This run uses the ASAP7 PDK with modified .lib files. The gates' delay, capacitance and power values were changed, so the results differ from those of the original ASAP7. The other PDK files (.lef, .gds, wire RC) are unchanged.

==> src/rtl/booth4_controller.sv <==
// Radix-4 Booth multiplier controller.
// Sequences LOAD, then EVAL/SHIFT/CHECK per digit pair, then DONE.
module booth4_controller (
    input  logic       clk,
    input  logic       rst_n,
    input  logic       start,
    input  logic       abort,
    input  logic       Q1,
    input  logic       Q0,
    input  logic       Qm1,
    input  logic       eqz,
    output logic       ldA,
    output logic       shiftA,
    output logic       clrA,
    output logic       ldQ,
    output logic       shiftQ,
    output logic       clrQ,
    output logic       decr,
    output logic       ld_count,
    output logic       clrff,
    output logic       ldM,
    output logic       clrM,
    output logic [1:0] ALU_op,
    output logic       busy,
    output logic       done
);

    typedef enum logic [2:0] {
        IDLE  = 3'd0,
        LOAD  = 3'd1,
        EVAL  = 3'd2,
        SHIFT = 3'd3,
        CHECK = 3'd4,
        DONE  = 3'd5
    } state_t;

    state_t state_q, state_d;

    // State register; reset lands in IDLE without waiting for a clock.
    always_ff @(posedge clk or negedge rst_n) begin
        if (!rst_n) state_q <= IDLE;
        else        state_q <= state_d;
    end

    // Next state; abort overrides everything outside IDLE.
    always_comb begin
        state_d = IDLE;
        case (state_q)
            IDLE:    state_d = start ? LOAD : IDLE;
            LOAD:    state_d = EVAL;
            EVAL:    state_d = SHIFT;
            SHIFT:   state_d = CHECK;
            CHECK:   state_d = eqz ? DONE : EVAL;
            DONE:    state_d = IDLE;
            default: state_d = IDLE;
        endcase
        if (abort && state_q != IDLE) state_d = IDLE;
    end

    // Output decode from state, plus the Booth triplet in EVAL.
    always_comb begin
        ldA      = 1'b0;
        shiftA   = 1'b0;
        clrA     = 1'b0;
        ldQ      = 1'b0;
        shiftQ   = 1'b0;
        clrQ     = 1'b0;
        decr     = 1'b0;
        ld_count = 1'b0;
        clrff    = 1'b0;
        ldM      = 1'b0;
        clrM     = 1'b0;
        ALU_op   = 2'b00;
        busy     = 1'b0;
        done     = 1'b0;
        case (state_q)
            LOAD: begin
                busy     = 1'b1;
                ldQ      = 1'b1;
                ldM      = 1'b1;
                clrA     = 1'b1;
                clrff    = 1'b1;
                ld_count = 1'b1;
            end
            EVAL: begin
                busy = 1'b1;
                case ({Q1, Q0, Qm1})
                    3'b001, 3'b010: begin
                        ldA    = 1'b1;
                        ALU_op = 2'b00;
                    end
                    3'b011: begin
                        ldA    = 1'b1;
                        ALU_op = 2'b01;
                    end
                    3'b101, 3'b110: begin
                        ldA    = 1'b1;
                        ALU_op = 2'b10;
                    end
                    3'b100: begin
                        ldA    = 1'b1;
                        ALU_op = 2'b11;
                    end
                    default: begin
                        ldA    = 1'b0;
                        ALU_op = 2'b00;
                    end
                endcase
            end
            SHIFT: begin
                busy   = 1'b1;
                shiftA = 1'b1;
                shiftQ = 1'b1;
                decr   = 1'b1;
            end
            CHECK: busy = 1'b1;
            DONE: begin
                busy = 1'b1;
                done = 1'b1;
            end
            default: busy = 1'b0;
        endcase
    end

endmodule

==> config.mk <==
export PLATFORM = asap7
export DESIGN_NAME = booth4_controller
export DESIGN_NICKNAME = d
export VERILOG_FILES = /design/src/rtl/booth4_controller.sv
export SDC_FILE = /design/constraint.sdc
export NUM_CORES = 1
export LEC_CHECK = 0
export BC_NLDM_LIB_FILES = /design/modified/asap7sc7p5t_AO_RVT_FF_nldm_211120.lib /design/modified/asap7sc7p5t_INVBUF_RVT_FF_nldm_220122.lib /design/modified/asap7sc7p5t_OA_RVT_FF_nldm_211120.lib /design/modified/asap7sc7p5t_SIMPLE_RVT_FF_nldm_211120.lib /design/modified/asap7sc7p5t_SEQ_RVT_FF_nldm_220123.lib
export BUFFER_PORTS_ARGS = -buffer_cell BUFx2_ASAP7_75t_R
export CORE_AREA = 1.5 1.5 5.6 5.8
export CORNER = BC
export DETAILED_ROUTE_END_ITERATION = 7
export DIE_AREA = 0 0 7.1 7.3
export SKIP_CTS_REPAIR_TIMING = 1
export SYNTH_ARGS = -nofsm -noshare
export SYNTH_HDL_FRONTEND = slang
export SYNTH_SLANG_ARGS = --single-unit
==> constraint.sdc <==
# times in ps, capacitances in fF
create_clock -name clk -period 367 [get_ports clk]
set_clock_uncertainty 5 [all_clocks]
set_input_delay 73.4 -clock clk [delete_from_list [all_inputs] [get_ports clk]]
set_output_delay 73.4 -clock clk [all_outputs]
set_load 0.5 [all_outputs]
==> asap7_excerpts/config.mk <==
# Some lines of asap7/config.mk
# The design's config.mk overrides what is set with ?=.
export DONT_USE_CELLS          = *x1p*_ASAP7* *xp*_ASAP7*
export DONT_USE_CELLS          += SDF* ICG*
export MIN_ROUTING_LAYER       ?= M2
export MIN_CLK_ROUTING_LAYER   ?= M4
export MAX_ROUTING_LAYER       ?= M7
==> asap7_excerpts/tech.lef <==
# Some lines of asap7/lef/asap7_tech_1x_201209.lef
LAYER M2
  TYPE ROUTING ;
  DIRECTION HORIZONTAL ;
  WIDTH 0.018 ;
  PITCH 0.045 0.036 ;
END M2
LAYER M3
  TYPE ROUTING ;
  DIRECTION VERTICAL ;
  PITCH 0.036 ;
  WIDTH 0.018 ;
END M3
LAYER M4
  TYPE ROUTING ;
  DIRECTION HORIZONTAL ;
  PITCH 0.048 ;
  WIDTH 0.024 ;
END M4
LAYER M5
  TYPE ROUTING ;
  DIRECTION VERTICAL ;
  PITCH 0.048 ;
  WIDTH 0.024 ;
END M5
LAYER M6
  TYPE ROUTING ;
  DIRECTION HORIZONTAL ;
  PITCH 0.064 ;
  WIDTH 0.032 ;
END M6
LAYER M7
  TYPE ROUTING ;
  DIRECTION VERTICAL ;
  PITCH 0.064 ;
  WIDTH 0.032 ;
  TYPE ROUTING ;
  DIRECTION VERTICAL ;
END M7
# Some lines of asap7/lef/asap7sc7p5t_28_R_1x_220121a.lef
SITE asap7sc7p5t
  CLASS CORE ;
  SIZE 0.054 BY 0.270 ;
END asap7sc7p5t
==> asap7_excerpts/setRC.tcl <==
# Some lines of asap7/setRC.tcl
# Resistance in kohm and capacitance in fF, per um of wire. Final timing uses extracted values instead.
set_layer_rc -layer M2 -resistance 4.62311E-02 -capacitance 1.84542E-01
set_layer_rc -layer M3 -resistance 3.63251E-02 -capacitance 1.53955E-01
set_layer_rc -layer M4 -resistance 2.03083E-02 -capacitance 1.89434E-01
set_layer_rc -layer M5 -resistance 1.93005E-02 -capacitance 1.71593E-01
set_layer_rc -layer M6 -resistance 1.18619E-02 -capacitance 1.76146E-01
set_layer_rc -layer M7 -resistance 1.25311E-02 -capacitance 1.47030E-01
set_wire_rc -signal -resistance 3.23151E-02 -capacitance 1.73323E-01
set_wire_rc -clock -resistance 5.13971E-02 -capacitance 1.44549E-01
==> asap7_excerpts/modified/cells.lib <==
/* modified .lib: these are not the original PDK's values */
/* Excerpt of the modified library that the flow read. It holds, for a selection of cell families,
   the type with the most total area after synthesis of run 1. It also covers part of the worst
   setup path after layout of run 1. Some of that path's arcs have their delay table, with only the
   index points near the path's slews and loads. The other tables are samples, cut to their first
   index points. Units and nominal conditions, the same in each file, are given once. Other cells,
   attributes and tables are omitted. */
/* /design/modified/asap7sc7p5t_AO_RVT_FF_nldm_211120.lib (modified) */
library (asap7sc7p5t_AO_RVT_FF_nldm_211120) {
  delay_model : table_lookup;
  capacitive_load_unit (1,ff);
  leakage_power_unit : "1pW";
  time_unit : "1ps";
  voltage_unit : "1V";
  input_threshold_pct_fall : 50;
  input_threshold_pct_rise : 50;
  nom_voltage : 0.77;
  output_threshold_pct_fall : 50;
  output_threshold_pct_rise : 50;
  slew_lower_threshold_pct_fall : 10;
  slew_lower_threshold_pct_rise : 10;
  slew_upper_threshold_pct_fall : 90;
  slew_upper_threshold_pct_rise : 90;
  lu_table_template (delay_template_7x7_x1) {
    variable_1 : input_net_transition;
    variable_2 : total_output_net_capacitance;
  }
  cell (AO21x1_ASAP7_75t_R) {
    area : 0.08748;
    leakage_power () {
      value : 52.4897;
    }
    pin (Y) {
      direction : output;
      function : "(A1 * A2) + (B)";
      timing () {
        related_pin : "A1";
        timing_sense : positive_unate;
        timing_type : combinational;
        cell_rise (delay_template_7x7_x1) {
          index_1 ("5, 10, 20");
          index_2 ("0.72, 1.44");
          values ( \
            "12.9208, 15.3044", \
            "13.8408, 16.2283", \
            "15.364, 17.7952" \
          );
        }
      }
    }
    pin (A1) {
      direction : input;
      capacitance : 0.576607;
      rise_capacitance : 0.576607;
      fall_capacitance : 0.568785;
    }
    pin (A2) {
      direction : input;
      capacitance : 0.589781;
      rise_capacitance : 0.589781;
      fall_capacitance : 0.589621;
    }
    pin (B) {
      direction : input;
      capacitance : 0.590051;
      rise_capacitance : 0.582941;
      fall_capacitance : 0.590051;
    }
  }
}
/* /design/modified/asap7sc7p5t_INVBUF_RVT_FF_nldm_220122.lib (modified) */
library (asap7sc7p5t_INVBUF_RVT_FF_nldm_211120) {
  lu_table_template (delay_template_7x7_x1) {
    variable_1 : input_net_transition;
    variable_2 : total_output_net_capacitance;
  }
  power_lut_template (power_template_7x7_x1) {
    variable_1 : input_transition_time;
    variable_2 : total_output_net_capacitance;
  }
  cell (BUFx2_ASAP7_75t_R) {
    area : 0.0729;
    leakage_power () {
      value : 106.984;
    }
    pin (Y) {
      direction : output;
      function : "A";
      timing () {
        related_pin : "A";
        timing_sense : positive_unate;
        timing_type : combinational;
        cell_rise (delay_template_7x7_x1) {
          index_1 ("10, 20");
          index_2 ("1.44, 2.88");
          values ( \
            "14.95, 17.3492", \
            "17.792, 20.1762" \
          );
        }
        cell_fall (delay_template_7x7_x1) {
          index_1 ("5, 10, 20");
          index_2 ("1.44, 2.88, 5.76, 11.52");
          values ( \
            "13.9309, 16.2297, 20.1978, 27.4175", \
            "15.6343, 17.9349, 21.8726, 29.09", \
            "18.8849, 21.1946, 25.135, 32.3086" \
          );
        }
      }
      internal_power () {
        related_pin : "A";
        rise_power (power_template_7x7_x1) {
          index_1 ("5, 10");
          index_2 ("1.44, 2.88, 5.76");
          values ( \
            "0.346973, 0.362807, 0.379613", \
            "0.336587, 0.350375, 0.366374" \
          );
        }
      }
    }
    pin (A) {
      direction : input;
      capacitance : 0.473174;
      rise_capacitance : 0.473174;
      fall_capacitance : 0.472899;
    }
  }
  cell (INVx1_ASAP7_75t_R) {
    area : 0.04374;
    leakage_power () {
      value : 22.179;
    }
    pin (Y) {
      direction : output;
      function : "!A";
      timing () {
        related_pin : "A";
        timing_sense : negative_unate;
        timing_type : combinational;
        cell_rise (delay_template_7x7_x1) {
          index_1 ("5, 10");
          index_2 ("0.72, 1.44, 2.88");
          values ( \
            "5.3025, 7.31871, 11.2668", \
            "6.81146, 9.03558, 12.9658" \
          );
        }
      }
    }
    pin (A) {
      direction : input;
      capacitance : 0.786273;
      rise_capacitance : 0.78623;
      fall_capacitance : 0.786273;
    }
  }
}
/* /design/modified/asap7sc7p5t_OA_RVT_FF_nldm_211120.lib (modified) */
library (asap7sc7p5t_OA_RVT_FF_nldm_211120) {
  lu_table_template (delay_template_7x7_x1) {
    variable_1 : input_net_transition;
    variable_2 : total_output_net_capacitance;
  }
  cell (OA211x2_ASAP7_75t_R) {
    area : 0.11664;
    leakage_power () {
      value : 88.9947;
    }
    pin (Y) {
      direction : output;
      function : "(A1 * B * C) + (A2 * B * C)";
      timing () {
        related_pin : "A1";
        timing_sense : positive_unate;
        timing_type : combinational;
        cell_rise (delay_template_7x7_x1) {
          index_1 ("5, 10");
          index_2 ("1.44, 2.88");
          values ( \
            "20.1334, 23.1332", \
            "21.6098, 24.5102" \
          );
        }
      }
    }
    pin (A1) {
      direction : input;
      capacitance : 0.589871;
      rise_capacitance : 0.584937;
      fall_capacitance : 0.589871;
    }
    pin (A2) {
      direction : input;
      capacitance : 0.621757;
      rise_capacitance : 0.621373;
      fall_capacitance : 0.621757;
    }
    pin (B) {
      direction : input;
      capacitance : 0.476349;
      rise_capacitance : 0.476349;
      fall_capacitance : 0.469017;
    }
    pin (C) {
      direction : input;
      capacitance : 0.487514;
      rise_capacitance : 0.487514;
      fall_capacitance : 0.478665;
    }
  }
}
/* /design/modified/asap7sc7p5t_SIMPLE_RVT_FF_nldm_211120.lib (modified) */
library (asap7sc7p5t_SIMPLE_RVT_FF_nldm_250407) {
  lu_table_template (delay_template_7x7) {
    variable_1 : input_net_transition;
    variable_2 : total_output_net_capacitance;
  }
  power_lut_template (power_template_7x7) {
    variable_1 : input_transition_time;
    variable_2 : total_output_net_capacitance;
  }
  cell (AND3x1_ASAP7_75t_R) {
    area : 0.08748;
    cell_leakage_power : 43.848;
    leakage_power () {
      value : 43.848;
    }
    pin (Y) {
      direction : output;
      function : "(A * B * C)";
      internal_power () {
        related_pin : "C";
        rise_power (power_template_7x7) {
          index_1 ("5, 10, 20");
          index_2 ("0.72, 1.44");
          values ( \
            "0.535945, 0.550499", \
            "0.520142, 0.534539", \
            "0.505479, 0.514898" \
          );
        }
      }
    }
    pin (A) {
      direction : input;
      capacitance : 0.516124;
      rise_capacitance : 0.515413;
      fall_capacitance : 0.516124;
    }
    pin (B) {
      direction : input;
      capacitance : 0.483833;
      rise_capacitance : 0.483833;
      fall_capacitance : 0.475008;
    }
    pin (C) {
      direction : input;
      capacitance : 0.509879;
      rise_capacitance : 0.509879;
      fall_capacitance : 0.500448;
    }
  }
  cell (AND5x2_ASAP7_75t_R) {
    area : 0.2916;
    pin (Y) {
      direction : output;
      function : "(A * B * C * D * E)";
      timing () {
        related_pin : "E";
        timing_sense : positive_unate;
        timing_type : combinational;
        cell_rise (delay_template_7x7) {
          index_1 ("10, 20, 40");
          index_2 ("5.76, 11.52");
          values ( \
            "59.1153, 73.7506", \
            "61.0997, 75.7344", \
            "63.937, 78.5991" \
          );
        }
      }
    }
    pin (A) {
      direction : input;
      capacitance : 0.858438;
      rise_capacitance : 0.855791;
      fall_capacitance : 0.858438;
    }
    pin (B) {
      direction : input;
      capacitance : 0.820494;
      rise_capacitance : 0.820494;
      fall_capacitance : 0.795996;
    }
    pin (C) {
      direction : input;
      capacitance : 0.845608;
      rise_capacitance : 0.845608;
      fall_capacitance : 0.820897;
    }
    pin (D) {
      direction : input;
      capacitance : 0.819301;
      rise_capacitance : 0.819301;
      fall_capacitance : 0.791778;
    }
    pin (E) {
      direction : input;
      capacitance : 0.810042;
      rise_capacitance : 0.810042;
      fall_capacitance : 0.782489;
    }
  }
  cell (NAND2x1_ASAP7_75t_R) {
    area : 0.08748;
    cell_leakage_power : 90.5483;
    leakage_power () {
      value : 90.5483;
    }
    pin (Y) {
      direction : output;
      function : "(!A) + (!B)";
      timing () {
        related_pin : "A";
        timing_sense : negative_unate;
        timing_type : combinational;
        cell_rise (delay_template_7x7) {
          index_1 ("10, 20");
          index_2 ("1.44, 2.88");
          values ( \
            "15.6292, 20.9977", \
            "20.1265, 25.7067" \
          );
        }
      }
    }
    pin (A) {
      direction : input;
      capacitance : 1.04661;
      rise_capacitance : 1.04661;
      fall_capacitance : 1.01395;
    }
    pin (B) {
      direction : input;
      capacitance : 1.04813;
      rise_capacitance : 1.04657;
      fall_capacitance : 1.04813;
    }
  }
  cell (NOR3x1_ASAP7_75t_R) {
    area : 0.16038;
    cell_leakage_power : 60.6084;
    leakage_power () {
      value : 60.6084;
    }
    pin (Y) {
      direction : output;
      function : "(!A * !B * !C)";
      timing () {
        related_pin : "A";
        timing_sense : negative_unate;
        timing_type : combinational;
        cell_rise (delay_template_7x7) {
          index_1 ("5, 10, 20");
          index_2 ("0.72, 1.44, 2.88");
          values ( \
            "9.16874, 11.9897, 17.4129", \
            "11.0309, 13.8897, 19.3281", \
            "13.3836, 17.1468, 23.3834" \
          );
        }
      }
    }
    pin (A) {
      direction : input;
      capacitance : 1.42088;
      rise_capacitance : 1.42088;
      fall_capacitance : 1.41621;
    }
    pin (B) {
      direction : input;
      capacitance : 1.38253;
      rise_capacitance : 1.33375;
      fall_capacitance : 1.38253;
    }
    pin (C) {
      direction : input;
      capacitance : 1.34363;
      rise_capacitance : 1.28954;
      fall_capacitance : 1.34363;
    }
  }
  cell (OR3x1_ASAP7_75t_R) {
    area : 0.08748;
    cell_leakage_power : 93.9206;
    leakage_power () {
      value : 93.9206;
    }
    pin (Y) {
      direction : output;
      function : "(A) + (B) + (C)";
      timing () {
        related_pin : "A";
        timing_sense : positive_unate;
        timing_type : combinational;
        cell_rise (delay_template_7x7) {
          index_1 ("5, 10, 20");
          index_2 ("0.72, 1.44");
          values ( \
            "17.7742, 21.4777", \
            "20.2781, 23.9862", \
            "23.6982, 27.4597" \
          );
        }
      }
    }
    pin (A) {
      direction : input;
      capacitance : 0.732138;
      rise_capacitance : 0.732138;
      fall_capacitance : 0.730763;
    }
    pin (B) {
      direction : input;
      capacitance : 0.686769;
      rise_capacitance : 0.673635;
      fall_capacitance : 0.686769;
    }
    pin (C) {
      direction : input;
      capacitance : 0.72382;
      rise_capacitance : 0.709143;
      fall_capacitance : 0.72382;
    }
  }
  cell (TIEHIx1_ASAP7_75t_R) {
    area : 0.04374;
    cell_leakage_power : 0.527556;
    leakage_power () {
      value : 0.527556;
    }
    pin (H) {
      direction : output;
      function : "1";
    }
  }
}
/* /design/modified/asap7sc7p5t_SEQ_RVT_FF_nldm_220123.lib (modified) */
library (asap7sc7p5t_SEQ_RVT_FF_nldm_220123) {
  lu_table_template (delay_template_7x7) {
    variable_1 : input_net_transition;
    variable_2 : total_output_net_capacitance;
  }
  power_lut_template (passive_power_template_7x1) {
    variable_1 : input_transition_time;
  }
  cell (DFFASRHQNx1_ASAP7_75t_R) {
    area : 0.37908;
    leakage_power () {
      value : 213.552;
    }
    pin (QN) {
      direction : output;
      function : "IQN";
      timing () {
        related_pin : "CLK";
        timing_sense : non_unate;
        timing_type : rising_edge;
        cell_rise (delay_template_7x7) {
          index_1 ("5, 10");
          index_2 ("0.72, 1.44, 2.88");
          values ( \
            "37.6828, 41.2853, 47.2315", \
            "39.2282, 42.841, 48.7901" \
          );
        }
      }
    }
    pin (CLK) {
      direction : input;
      capacitance : 0.483026;
      rise_capacitance : 0.483026;
      fall_capacitance : 0.48284;
      internal_power () {
        when : "(!D * !RESETN * !SETN * !QN)";
        rise_power (passive_power_template_7x1) {
          index_1 ("5, 10");
          values ( \
            "0.317775, 0.313177" \
          );
        }
      }
    }
    pin (D) {
      direction : input;
      capacitance : 0.598492;
      rise_capacitance : 0.598492;
      fall_capacitance : 0.595691;
    }
    pin (RESETN) {
      direction : input;
      capacitance : 0.770793;
      rise_capacitance : 0.770793;
      fall_capacitance : 0.768291;
    }
    pin (SETN) {
      direction : input;
      capacitance : 1.11788;
      rise_capacitance : 1.11563;
      fall_capacitance : 1.11788;
    }
    ff (IQN,IQNN) {
      clear : "!SETN";
      clocked_on : "CLK";
      next_state : "!D";
      preset : "!RESETN";
    }
  }
}
# results with the modified .lib
======== Word-level counts from Yosys, hierarchy flattened ========
Index checks and enable logic that the tools add are counted.
operators by class
  mux-type cells .......................... 12
  equal/unequal tests ..................... 11
  order comparisons ....................... 0
  bitwise gates (word level) .............. 0
  add/sub/neg operators ................... 0
  shift operators ......................... 0
  divide/modulo/power cells ............... 0
  reduce and logical (&&, ||, !) cells .... 6
  multipliers ............................. 0
operators with widths
  operator                                                               count
  3-bit equality test, second input constant                             5
  3-bit case mux with 5 select lines                                     1
  3-bit by 2-bit equality test with 1-bit output, second input constant  4
  1-bit 2-to-1 mux                                                       7
  3-bit by 1-bit equality test with 1-bit output, second input constant  2
  3-bit 2-to-1 mux                                                       2
  2-bit case mux with 3 select lines                                     1
  6-bit OR reduction                                                     1
  5-bit OR reduction                                                     1
  3-bit zero test                                                        1
  3-bit nonzero test                                                     1
  2-bit 2-to-1 mux                                                       1
  2-bit OR reduction                                                     1
  1-bit logical AND                                                      1
word-level totals
  memories ................................ 0
  word-level logic and storage cells ...... 30
  latch bits .............................. 0
  output and inout bits ................... 15
  bits of input ports ..................... 8
  RAM bits ................................ 0
  register bits ........................... 3
  ROM bits ................................ 0

======== Longest topological paths before layout ========
Gate-level depths: netlist of run 1.
  word-level depth ........................ 4
  depth in mapped cells ................... 5
  mapped depth without buffers ............ 3

======== Least setup slack after synthesis of run 1 ========
OpenSTA, ideal clock, no wires.
  path kind ............................... input -> output
  from .................................... input Q0
  to ...................................... output ALU_op[1]
  data arrival time ....................... 137.2 ps
  stages on the path ...................... 2
  slack ................................... 151.4 ps
  required time ........................... 288.6 ps
  buffers on the path ..................... 0
  cell sequence ........................... NAND2x1 -> AND5x2
on the way
  word-level cells in the longest chain between the ends .. 4
  elaborated cells between the ends (all ways) .. 7
  those cells by class .................... eq/ne: 4; mux: 2; reduce/logical: 1
ends and longest elaborated chain
  item                                  line  text
  start: declaration                    9     input logic Q0,
  3-bit equality test                   87    case ({Q1, Q0, Qm1})
  2-bit OR reduction                    -
  2-bit case mux with 3 select lines *  87
  2-bit 2-to-1 mux *                    76    case (state_q)
  end: declaration                      23    output logic [1:0] ALU_op,
Mark *: on every way between the ends. The rest lies on a longest branch, timed or not.

======== Worst setup path after layout of run 1 ========
Ends and elaborated chain as after synthesis.

======== Cells and area after synthesis of run 1, for the excerpt's cell types ========
instances and area
  cell type         count  total area (um^2)
  DFFASRHQNx1       3      1.137
  BUFx2             8      0.583
  AND3x1            6      0.525
  AND5x2            1      0.292
  AO21x1            3      0.262
  OA211x2           2      0.233
  NOR3x1            1      0.160
  INVx1             3      0.131
  NAND2x1           1      0.087
  OR3x1             1      0.087
  TIEHIx1           1      0.044
  other types (12)  14     1.327
  all cells         44     4.870

======== Slew, load and delay along the final worst setup path of run 1 ========
With extracted wires. A load is pins plus wire; the timer also models wire resistance, so a delay can differ from the table's value at that load.
launch
  path kind ............................... input -> output
  input arrival ........................... 73.4 ps
arcs
  cell type  pins    edges         input wire delay (ps)  input transition (ps)  load (fF)  cell delay (ps)
  BUFx2      A -> Y  fall -> fall  0.0                    0.1                    3.35       15.1
  NAND2x1    A -> Y  fall -> rise  0.2                    12.4                   2.76       21.6
  AND5x2     E -> Y  rise -> rise  0.2                    30.3                   0.66       49.6
  BUFx2      A -> Y  rise -> rise  0.1                    17.0                   0.63       15.6
at the end point
  data arrival time ....................... 175.9 ps
  required time ........................... 288.6 ps
  slack ................................... 112.7 ps

# results with the modified .lib
==> impl_metrics.xml, run 1 <==
<?xml version="1.0" encoding="UTF-8"?>
<metrics>
  <group name="finish">
    <metric name="post_layout_nonfiller_instances" unit="">90</metric>
    <metric name="fillers" unit="">100</metric>
    <metric name="antenna_cells_inserted" unit="">0</metric>
    <metric name="areaGrowthSynthToFinish" unit="%">38.02</metric>
    <metric name="design_area" unit="µm²">6.721</metric>
    <metric name="drive_above_1_share" unit="%">56.67</metric>
    <metric name="largestRegisters" unit="">state_q x3</metric>
    <metric name="largest_register_ff_count" unit="">3</metric>
    <metric name="final_nets" unit="">69</metric>
    <metric name="largest_register" unit="">state_q</metric>
  </group>
  <group name="synth">
    <metric name="synth_top_cell_area_share" unit="%">23.35</metric>
    <metric name="synth_common_cells" unit="">BUFx2_ASAP7_75t_R (8), AND3x1_ASAP7_75t_R (6), AO21x1_ASAP7_75t_R (3), DFFASRHQNx1_ASAP7_75t_R (3), INVx1_ASAP7_75t_R (3)</metric>
    <metric name="synthesis.area" unit="µm²">4.870</metric>
    <metric name="synth_most_common_cell" unit="">BUFx2_ASAP7_75t_R</metric>
    <metric name="post-synth-top-area-cell" unit="">DFFASRHQNx1_ASAP7_75t_R</metric>
    <metric name="ys_async_sr_fraction" unit="%">100.0</metric>
    <metric name="postSynthCellCount" unit="">44</metric>
    <metric name="synth_ff_type" unit="">DFFASRHQNx1_ASAP7_75t_R</metric>
    <metric name="seq_area_frac_synth" unit="%">23.35</metric>
    <metric name="synth.ff_latch_count" unit="">3</metric>
    <metric name="mean_instance_size_in_the_synthesized_netlist" unit="µm²">0.1107</metric>
    <metric name="synth.top_cells.by_area" unit="">DFFASRHQNx1_ASAP7_75t_R (23%), BUFx2_ASAP7_75t_R (12%), AND3x1_ASAP7_75t_R (11%), AND5x2_ASAP7_75t_R (6.0%), AO21x1_ASAP7_75t_R (5.4%)</metric>
    <metric name="ys_types" unit="">23</metric>
    <metric name="synth_warnings" unit="">1</metric>
  </group>
  <group name="clock_tree">
    <metric name="cts_tree" unit="">done</metric>
    <metric name="cts.root.buffer_cell" unit="">BUFx2_ASAP7_75t_R</metric>
    <metric name="cts-buffers-inserted" unit="">3</metric>
    <metric name="clock_path_buffers" unit="">2</metric>
    <metric name="clkLatencyLatePin" unit="ps">25</metric>
    <metric name="h-tree-depth" unit="">1</metric>
    <metric name="cts.clk_slew.worst_paths" unit="ps">7</metric>
    <metric name="clock_sinks" unit="">3</metric>
  </group>
  <group name="critical_path">
    <metric name="setup.worst_path.end_class" unit="">primary output</metric>
    <metric name="top_cell_by_count_worst_path" unit="">BUFx2_ASAP7_75t_R</metric>
    <metric name="r2r_cells" unit="">3</metric>
    <metric name="timing.rr.end" unit="">state_q[0]</metric>
    <metric name="worst_path_cell_trace" unit="">BUFx2 -&gt; NAND2x1 -&gt; AND5x2 -&gt; BUFx2</metric>
    <metric name="ff2ff_setup_slack" unit="ps">201</metric>
    <metric name="required" unit="ps">289</metric>
    <metric name="cpPeakStageDelay" unit="ps">50</metric>
    <metric name="critical_path_peak_fanout" unit="">3</metric>
    <metric name="category_of_the_most_critical_setup_path" unit="">in2out</metric>
    <metric name="critical_path.endpoint" unit="">ALU_op[1]</metric>
    <metric name="critical_path.slowest_cell" unit="">AND5x2_ASAP7_75t_R</metric>
    <metric name="launching_point_of_the_worst_reg2reg_path" unit="">state_q[2]</metric>
    <metric name="startpoint" unit="">Q0</metric>
    <metric name="startpoint_type" unit="">input port</metric>
    <metric name="cp.arrival" unit="ps">176</metric>
  </group>
  <group name="sta">
    <metric name="rsz_0062_raised_after_global_routing" unit="">no</metric>
    <metric name="worstMarginPinSlew" unit="ps">62.96</metric>
    <metric name="worst_slack" unit="ps">112.7</metric>
    <metric name="slew_viol_final" unit="">0</metric>
    <metric name="setup_violation_total_in_the_final_timing_report" unit="">0</metric>
    <metric name="finalHoldViolations" unit="">0</metric>
    <metric name="final.setup.tns" unit="ps">0</metric>
    <metric name="fmax" unit="MHz">3932</metric>
    <metric name="fin_crit_sh" unit="%">69.30</metric>
    <metric name="final_critical_path_time_including_i_o_delays_and_setup" unit="ps">254.3</metric>
    <metric name="worst_slew_margin_rel" unit="%">80.33</metric>
  </group>
  <group name="power_and_ir_drop">
    <metric name="p_leak" unit="nW">3.204</metric>
    <metric name="max-vdd-ir-drop" unit="mV">3.876</metric>
    <metric name="fin_total_pwr" unit="W">0.0001316</metric>
    <metric name="pwr_cell_area" unit="nW/µm²">19580</metric>
  </group>
  <group name="floorplan">
    <metric name="io_pins" unit="">23</metric>
    <metric name="floorplan.die.height" unit="µm">7.300</metric>
    <metric name="die_x" unit="µm">7.100</metric>
    <metric name="dieArea" unit="µm²">51.83</metric>
    <metric name="row_cnt" unit="">15</metric>
    <metric name="initial_utilization" unit="%">29.69</metric>
    <metric name="fp.coreArea" unit="µm²">16.40</metric>
  </group>
  <group name="global_routing">
    <metric name="global_route_wire_length_before_repair" unit="µm">163</metric>
    <metric name="gr-total-overflow" unit="">0</metric>
    <metric name="global_route.usage.total" unit="%">2.476</metric>
    <metric name="grt_start_max_net_pins" unit="">10</metric>
    <metric name="grt_pass1_vias" unit="">372</metric>
  </group>
  <group name="placed_design">
    <metric name="io_buffer_count" unit="">20</metric>
    <metric name="dpl.hpwl" unit="µm">92.50</metric>
    <metric name="preCtsSetupSlack" unit="ps">112.8</metric>
    <metric name="numPlacedInstances" unit="">86</metric>
    <metric name="gp_routability_congestion" unit="">0.4575</metric>
    <metric name="instance_area_after_placement" unit="µm²">6.401</metric>
  </group>
  <group name="routing">
    <metric name="drcViolationCount" unit="">0</metric>
    <metric name="viasPerCell" unit="">4.511</metric>
    <metric name="detail_route.wl_per_cell" unit="µm">1.167</metric>
    <metric name="drtPass1Iterations" unit="">2</metric>
    <metric name="ant_nets" unit="">0</metric>
    <metric name="dr_total_vias" unit="">406</metric>
    <metric name="first_iter_violations" unit="">7</metric>
    <metric name="routed_wl" unit="µm">105</metric>
  </group>
  <group name="run_status">
    <metric name="run_status" unit="">finished, final reports clean</metric>
  </group>
  <group name="hold_path">
    <metric name="timing.hold.worst.class" unit="">in2async</metric>
  </group>
  <group name="run">
    <metric name="timing.max_cap.violations" unit="">0</metric>
  </group>
</metrics>
metrics by stage:
step	util, %	hold WS (ps)
final	40.98	35.92
after global routing	40.98	35.49
after CTS	40.98	35.84
after detailed placement	39.02	62.29
after global placement	39.02	63.04
after floorplan	-	51.16
kinds of logic (layout without fill, tap and decap cells):
family          Yosys count  in the layout  synth area share (%)
compound gates            9              9                 19.46
buf+inv                  17             30                 26.05
flops                     3              3                 23.35
other cells               2              5                 1.796
simple gates             13             13                 29.34
layout by cell type (no fill, tap or decap):
master / instances
OR3x1_ASAP7_75t_R: 1
TIEHIx1_ASAP7_75t_R: 3
NOR2x1_ASAP7_75t_R: 1
INVx1_ASAP7_75t_R: 3
OA21x2_ASAP7_75t_R: 2
INVx4_ASAP7_75t_R: 1
AND3x1_ASAP7_75t_R: 6
AOI21x1_ASAP7_75t_R: 1
NAND2x1_ASAP7_75t_R: 1
OA211x2_ASAP7_75t_R: 2
DFFASRHQNx1_ASAP7_75t_R: 3
NOR3x1_ASAP7_75t_R: 1
TIELOx1_ASAP7_75t_R: 2
INVx2_ASAP7_75t_R: 2
BUFx4_ASAP7_75t_R: 1
AO21x1_ASAP7_75t_R: 3
AND5x2_ASAP7_75t_R: 1
AND4x1_ASAP7_75t_R: 1
AND2x2_ASAP7_75t_R: 1
BUFx2_ASAP7_75t_R: 23
AO32x2_ASAP7_75t_R: 1
where the power goes:
| group | switching [W] | internal [W] | total, W |
|---|---|---|---|
| logic | 0.0000222 | 0.0000520 | 0.0000743 |
| registers | 0.00000981 | 0.0000158 | 0.0000256 |
| clock network | 0.00000547 | 0.0000263 | 0.0000318 |
| total | 0.0000375 | 0.0000941 | 0.000132 |
critical path, delay by kind of cell:
family / cells / cell delay (ps)
buf+inv: 2 / 31
simple gates: 2 / 71
worst min-delay path by stage:
stage	endpoint	slack [ps]	start
final	state_q[1]	36	rst_n
after global routing	state_q[1]	35	rst_n
after CTS	state_q[1]	36	rst_n
after detailed placement	state_q[0]	62	state_q[0]
after global placement	state_q[1]	63	rst_n
after floorplan	state_q[0]	51	rst_n
layout make-up:
type                       instances  area [µm²]  area share (%)
clock buffer                       4      0.3208           4.772
tie                                5      0.2187           3.254
tap                               30      0.8748           13.02
inverter                           6      0.3353           4.989
multi-input combinational         22       2.377           35.36
sequential                         3       1.137           16.92
timing repair buffer              20       1.458           21.69
layer usage:
metal / GRT usage [%] / wire [µm] / share of wire (%) / vias up
M7: 0 / 0 / 0 / -
M1: - / - / - / 165
M2: 5.532 / 43 / 41 / 199
M3: 3.594 / 39 / 37 / 31
M4: 1.135 / 9 / 8.6 / 11
M5: 2.120 / 12 / 11 / 0
M6: 0 / 0 / 0 / 0
Power figures use the tool's default switching activity.
==> run 2, diff against run 1 <==
--- a/config.mk
+++ b/config.mk
@@ -5,6 +5,7 @@
 export SDC_FILE = /design/constraint.sdc
 export NUM_CORES = 1
 export LEC_CHECK = 0
+export ABC_AREA = 1
 export BC_NLDM_LIB_FILES = /design/modified/asap7sc7p5t_AO_RVT_FF_nldm_211120.lib /design/modified/asap7sc7p5t_INVBUF_RVT_FF_nldm_220122.lib /design/modified/asap7sc7p5t_OA_RVT_FF_nldm_211120.lib /design/modified/asap7sc7p5t_SIMPLE_RVT_FF_nldm_211120.lib /design/modified/asap7sc7p5t_SEQ_RVT_FF_nldm_220123.lib
 export BUFFER_PORTS_ARGS = -buffer_cell BUFx2_ASAP7_75t_R
 export CORE_AREA = 1.5 1.5 5.6 5.8
==> constraint.sdc (replaced) <==
# times in ps, capacitances in fF
create_clock -name clk -period 270 [get_ports clk]
set_clock_uncertainty 5 [all_clocks]
set_input_delay 54 -clock clk [delete_from_list [all_inputs] [get_ports clk]]
set_output_delay 54 -clock clk [all_outputs]
set_load 0.5 [all_outputs]
# results with the modified .lib
==> impl_metrics.xml, run 2 <==
<?xml version="1.0" encoding="UTF-8"?>
<metrics>
  <group name="clock_tree">
    <metric name="cts.clk_slew.worst_paths" unit="ps">7</metric>
    <metric name="h-tree-depth" unit="">1</metric>
    <metric name="cts-buffers-inserted" unit="">3</metric>
    <metric name="clock_sinks" unit="">3</metric>
    <metric name="cts_tree" unit="">done</metric>
    <metric name="clkLatencyLatePin" unit="ps">25</metric>
    <metric name="cts.root.buffer_cell" unit="">BUFx2_ASAP7_75t_R</metric>
    <metric name="clock_path_buffers" unit="">2</metric>
  </group>
  <group name="routing">
    <metric name="viasPerCell" unit="">4.289</metric>
    <metric name="routed.top_layer" unit="">M5</metric>
    <metric name="first_iter_violations" unit="">14</metric>
    <metric name="drcViolationCount" unit="">0</metric>
    <metric name="routed_wl" unit="µm">102</metric>
    <metric name="detail_route.wl_per_cell" unit="µm">1.052</metric>
    <metric name="wl_m4" unit="µm">14</metric>
    <metric name="wirelength_m2" unit="µm">37</metric>
    <metric name="ant_nets" unit="">0</metric>
    <metric name="m3_wirelength_from_detailed_routing" unit="µm">40</metric>
    <metric name="drtPass1Iterations" unit="">2</metric>
    <metric name="dr_total_vias" unit="">416</metric>
  </group>
  <group name="finish">
    <metric name="finalCoreUtilization" unit="%">44.62</metric>
    <metric name="areaGrowthSynthToFinish" unit="%">31.07</metric>
    <metric name="mostFrequentLayoutCell" unit="">BUFx2_ASAP7_75t_R</metric>
    <metric name="largest_register" unit="">state_q</metric>
    <metric name="drive_above_1_share" unit="%">49.25</metric>
    <metric name="final_nets" unit="">76</metric>
    <metric name="largest_register_ff_count" unit="">3</metric>
    <metric name="largestRegisters" unit="">state_q x3</metric>
    <metric name="design_area" unit="µm²">7.319</metric>
    <metric name="antenna_cells_inserted" unit="">0</metric>
    <metric name="most-common-layout-cells" unit="">BUFx2_ASAP7_75t_R (23), INVx1_ASAP7_75t_R (8), NAND2x1_ASAP7_75t_R (5)</metric>
    <metric name="fillers" unit="">101</metric>
  </group>
  <group name="global_routing">
    <metric name="global_route.usage.total" unit="%">2.718</metric>
    <metric name="global_route_wire_length_before_repair" unit="µm">170</metric>
    <metric name="grt_start_max_net_pins" unit="">8</metric>
    <metric name="gr-total-overflow" unit="">0</metric>
    <metric name="grt_pass1_vias" unit="">409</metric>
  </group>
  <group name="floorplan">
    <metric name="die_x" unit="µm">7.100</metric>
    <metric name="floorplan.die.height" unit="µm">7.300</metric>
    <metric name="row_cnt" unit="">15</metric>
    <metric name="io_pins" unit="">23</metric>
    <metric name="initial_utilization" unit="%">34.04</metric>
    <metric name="fp.coreArea" unit="µm²">16.40</metric>
    <metric name="dieArea" unit="µm²">51.83</metric>
  </group>
  <group name="critical_path">
    <metric name="worst_path_cell_trace" unit="">INVx5 -&gt; NOR2x2 -&gt; NAND2x1 -&gt; INVx1 -&gt; BUFx2</metric>
    <metric name="critical_path.slowest_cell" unit="">DFFASRHQNx1_ASAP7_75t_R</metric>
    <metric name="critical_path_peak_fanout" unit="">5</metric>
    <metric name="setup.worst_path.end_class" unit="">primary output</metric>
    <metric name="startpoint_type" unit="">register</metric>
    <metric name="cp.arrival" unit="ps">180</metric>
    <metric name="cpPeakStageDelay" unit="ps">67</metric>
    <metric name="category_of_the_most_critical_setup_path" unit="">reg2out</metric>
    <metric name="required" unit="ps">211</metric>
  </group>
  <group name="synth">
    <metric name="seq_area_frac_synth" unit="%">20.37</metric>
    <metric name="synth.ff_latch_count" unit="">3</metric>
    <metric name="ys_types" unit="">18</metric>
    <metric name="synth.top_cells.by_area" unit="">DFFASRHQNx1_ASAP7_75t_R (20%), BUFx2_ASAP7_75t_R (10%), AOI21x1_ASAP7_75t_R (8.4%), NAND2x1_ASAP7_75t_R (7.8%), NOR2x2_ASAP7_75t_R (7.8%)</metric>
    <metric name="post-synth-top-area-cell" unit="">DFFASRHQNx1_ASAP7_75t_R</metric>
    <metric name="mean_instance_size_in_the_synthesized_netlist" unit="µm²">0.1117</metric>
    <metric name="synth_common_cells" unit="">BUFx2_ASAP7_75t_R (8), INVx1_ASAP7_75t_R (8), NAND2x1_ASAP7_75t_R (5)</metric>
    <metric name="post_synth_fa_ha_maj_area_fraction" unit="%">0</metric>
    <metric name="postSynthCellCount" unit="">50</metric>
    <metric name="synth_compound_area_share" unit="%">24.02</metric>
    <metric name="synth_ff_type" unit="">DFFASRHQNx1_ASAP7_75t_R</metric>
    <metric name="share_of_synthesized_cell_area_in_and_or_nand_and_nor_gates" unit="%">25.59</metric>
    <metric name="ys_async_sr_fraction" unit="%">100.0</metric>
    <metric name="synth_warnings" unit="">1</metric>
    <metric name="combinational_family_with_the_most_area_after_synthesis" unit="">buffers and inverters</metric>
    <metric name="synth_top_cell_area_share" unit="%">20.37</metric>
    <metric name="synthesis.area" unit="µm²">5.584</metric>
    <metric name="post_synth_xor_area_fraction" unit="%">0</metric>
  </group>
  <group name="power_and_ir_drop">
    <metric name="pwr_cell_area" unit="nW/µm²">29170</metric>
    <metric name="p_leak" unit="nW">3.739</metric>
    <metric name="max-vdd-ir-drop" unit="mV">5.487</metric>
  </group>
  <group name="sta">
    <metric name="finalHoldViolations" unit="">0</metric>
    <metric name="worstMarginPinSlew" unit="ps">65.91</metric>
    <metric name="final_critical_path_time_including_i_o_delays_and_setup" unit="ps">239.4</metric>
    <metric name="fin_crit_sh" unit="%">88.67</metric>
    <metric name="fmax" unit="MHz">4177</metric>
    <metric name="slew_viol_final" unit="">0</metric>
    <metric name="setup_violation_total_in_the_final_timing_report" unit="">0</metric>
    <metric name="final.setup.tns" unit="ps">0</metric>
    <metric name="worst_slew_margin_rel" unit="%">79.40</metric>
    <metric name="rsz_0062_raised_after_global_routing" unit="">no</metric>
  </group>
  <group name="placed_design">
    <metric name="io_buffer_count" unit="">20</metric>
    <metric name="instance_area_after_placement" unit="µm²">6.998</metric>
    <metric name="dpl.hpwl" unit="µm">94.30</metric>
    <metric name="gp_routability_congestion" unit="">0.4752</metric>
  </group>
  <group name="run_status">
    <metric name="run_status" unit="">finished, final reports clean</metric>
  </group>
  <group name="hold_path">
    <metric name="timing.hold.worst.class" unit="">in2async</metric>
  </group>
  <group name="run">
    <metric name="timing.max_cap.violations" unit="">0</metric>
  </group>
</metrics>
[run 2: changes by cell type after synthesis, sizes merged, moves of 2 or more]
| cell | previous run | this run |
|---|---|---|
| AND3 | 6 | 2 |
| NAND2 | 1 | 7 |
| INV | 6 | 9 |
| AOI21 | 1 | 4 |
| NOR2 | 1 | 4 |
| OA211 | 2 | 0 |
[run 2: metrics by stage]
stage	std cells	hold slack (ps)	worst slack (ps)	total power [W]
global route	97	14.92	22.09	0.0002234
floorplan	53	31.76	85.69	0.0001694
global placement	93	43.28	58.54	0.0001720
finish	97	15.99	30.59	0.0002135
detailed placement	93	43.23	58.22	0.0001724
CTS	97	15.94	30.16	0.0002164
[run 2: critical path: cells and delay by family, from the launching register on]
kind	cells	cell delay [ps]
buf+inv	3	42
flops	1	67
simple gates	2	45
[run 2: path summary, 6_finish.rpt]
kind                            startpoint         end  slack, ps  depth (start not counted)
worst max-delay path            state_q[2]        decr         31                          5
worst min-delay path                 rst_n  state_q[0]         16                          1
worst max register to register  state_q[2]  state_q[0]        121                          3
worst min register to register  state_q[0]  state_q[1]         58                          3
max in group asynchronous            rst_n  state_q[2]        233                          1
min in group clk                     abort  state_q[1]         46                          3
[run 2: cells by family after synthesis]
group                  after synthesis
DFF                                  3
other                                2
and+or+nand+nor                     13
AOI/OAI and AO/OA                   12
buffers and inverters               20
[run 2: power breakdown]
group          total (W)  switching (W)  internal (W)
sequential     0.0000356      0.0000126     0.0000230
clock          0.0000435     0.00000774     0.0000358
combinational   0.000134      0.0000570     0.0000774
[run 2: area by class of cell]
class | instances | area, µm² | share of cell area, %
sequential | 3 | 1.137 | 15.54
multi-input combinational | 25 | 2.770 | 37.85
inverter | 9 | 0.4520 | 6.175
tie | 5 | 0.2187 | 2.988
clock buffer | 4 | 0.3208 | 4.382
tap | 30 | 0.8748 | 11.95
timing repair buffer | 21 | 1.545 | 21.12
[run 2: routing by layer]
layer	vias to the layer above	track usage [%]
M1	172	-
M2	200	4.772
M3	32	4.351
M4	12	2.758
M5	0	1.781
M6	0	0
M7	-	0
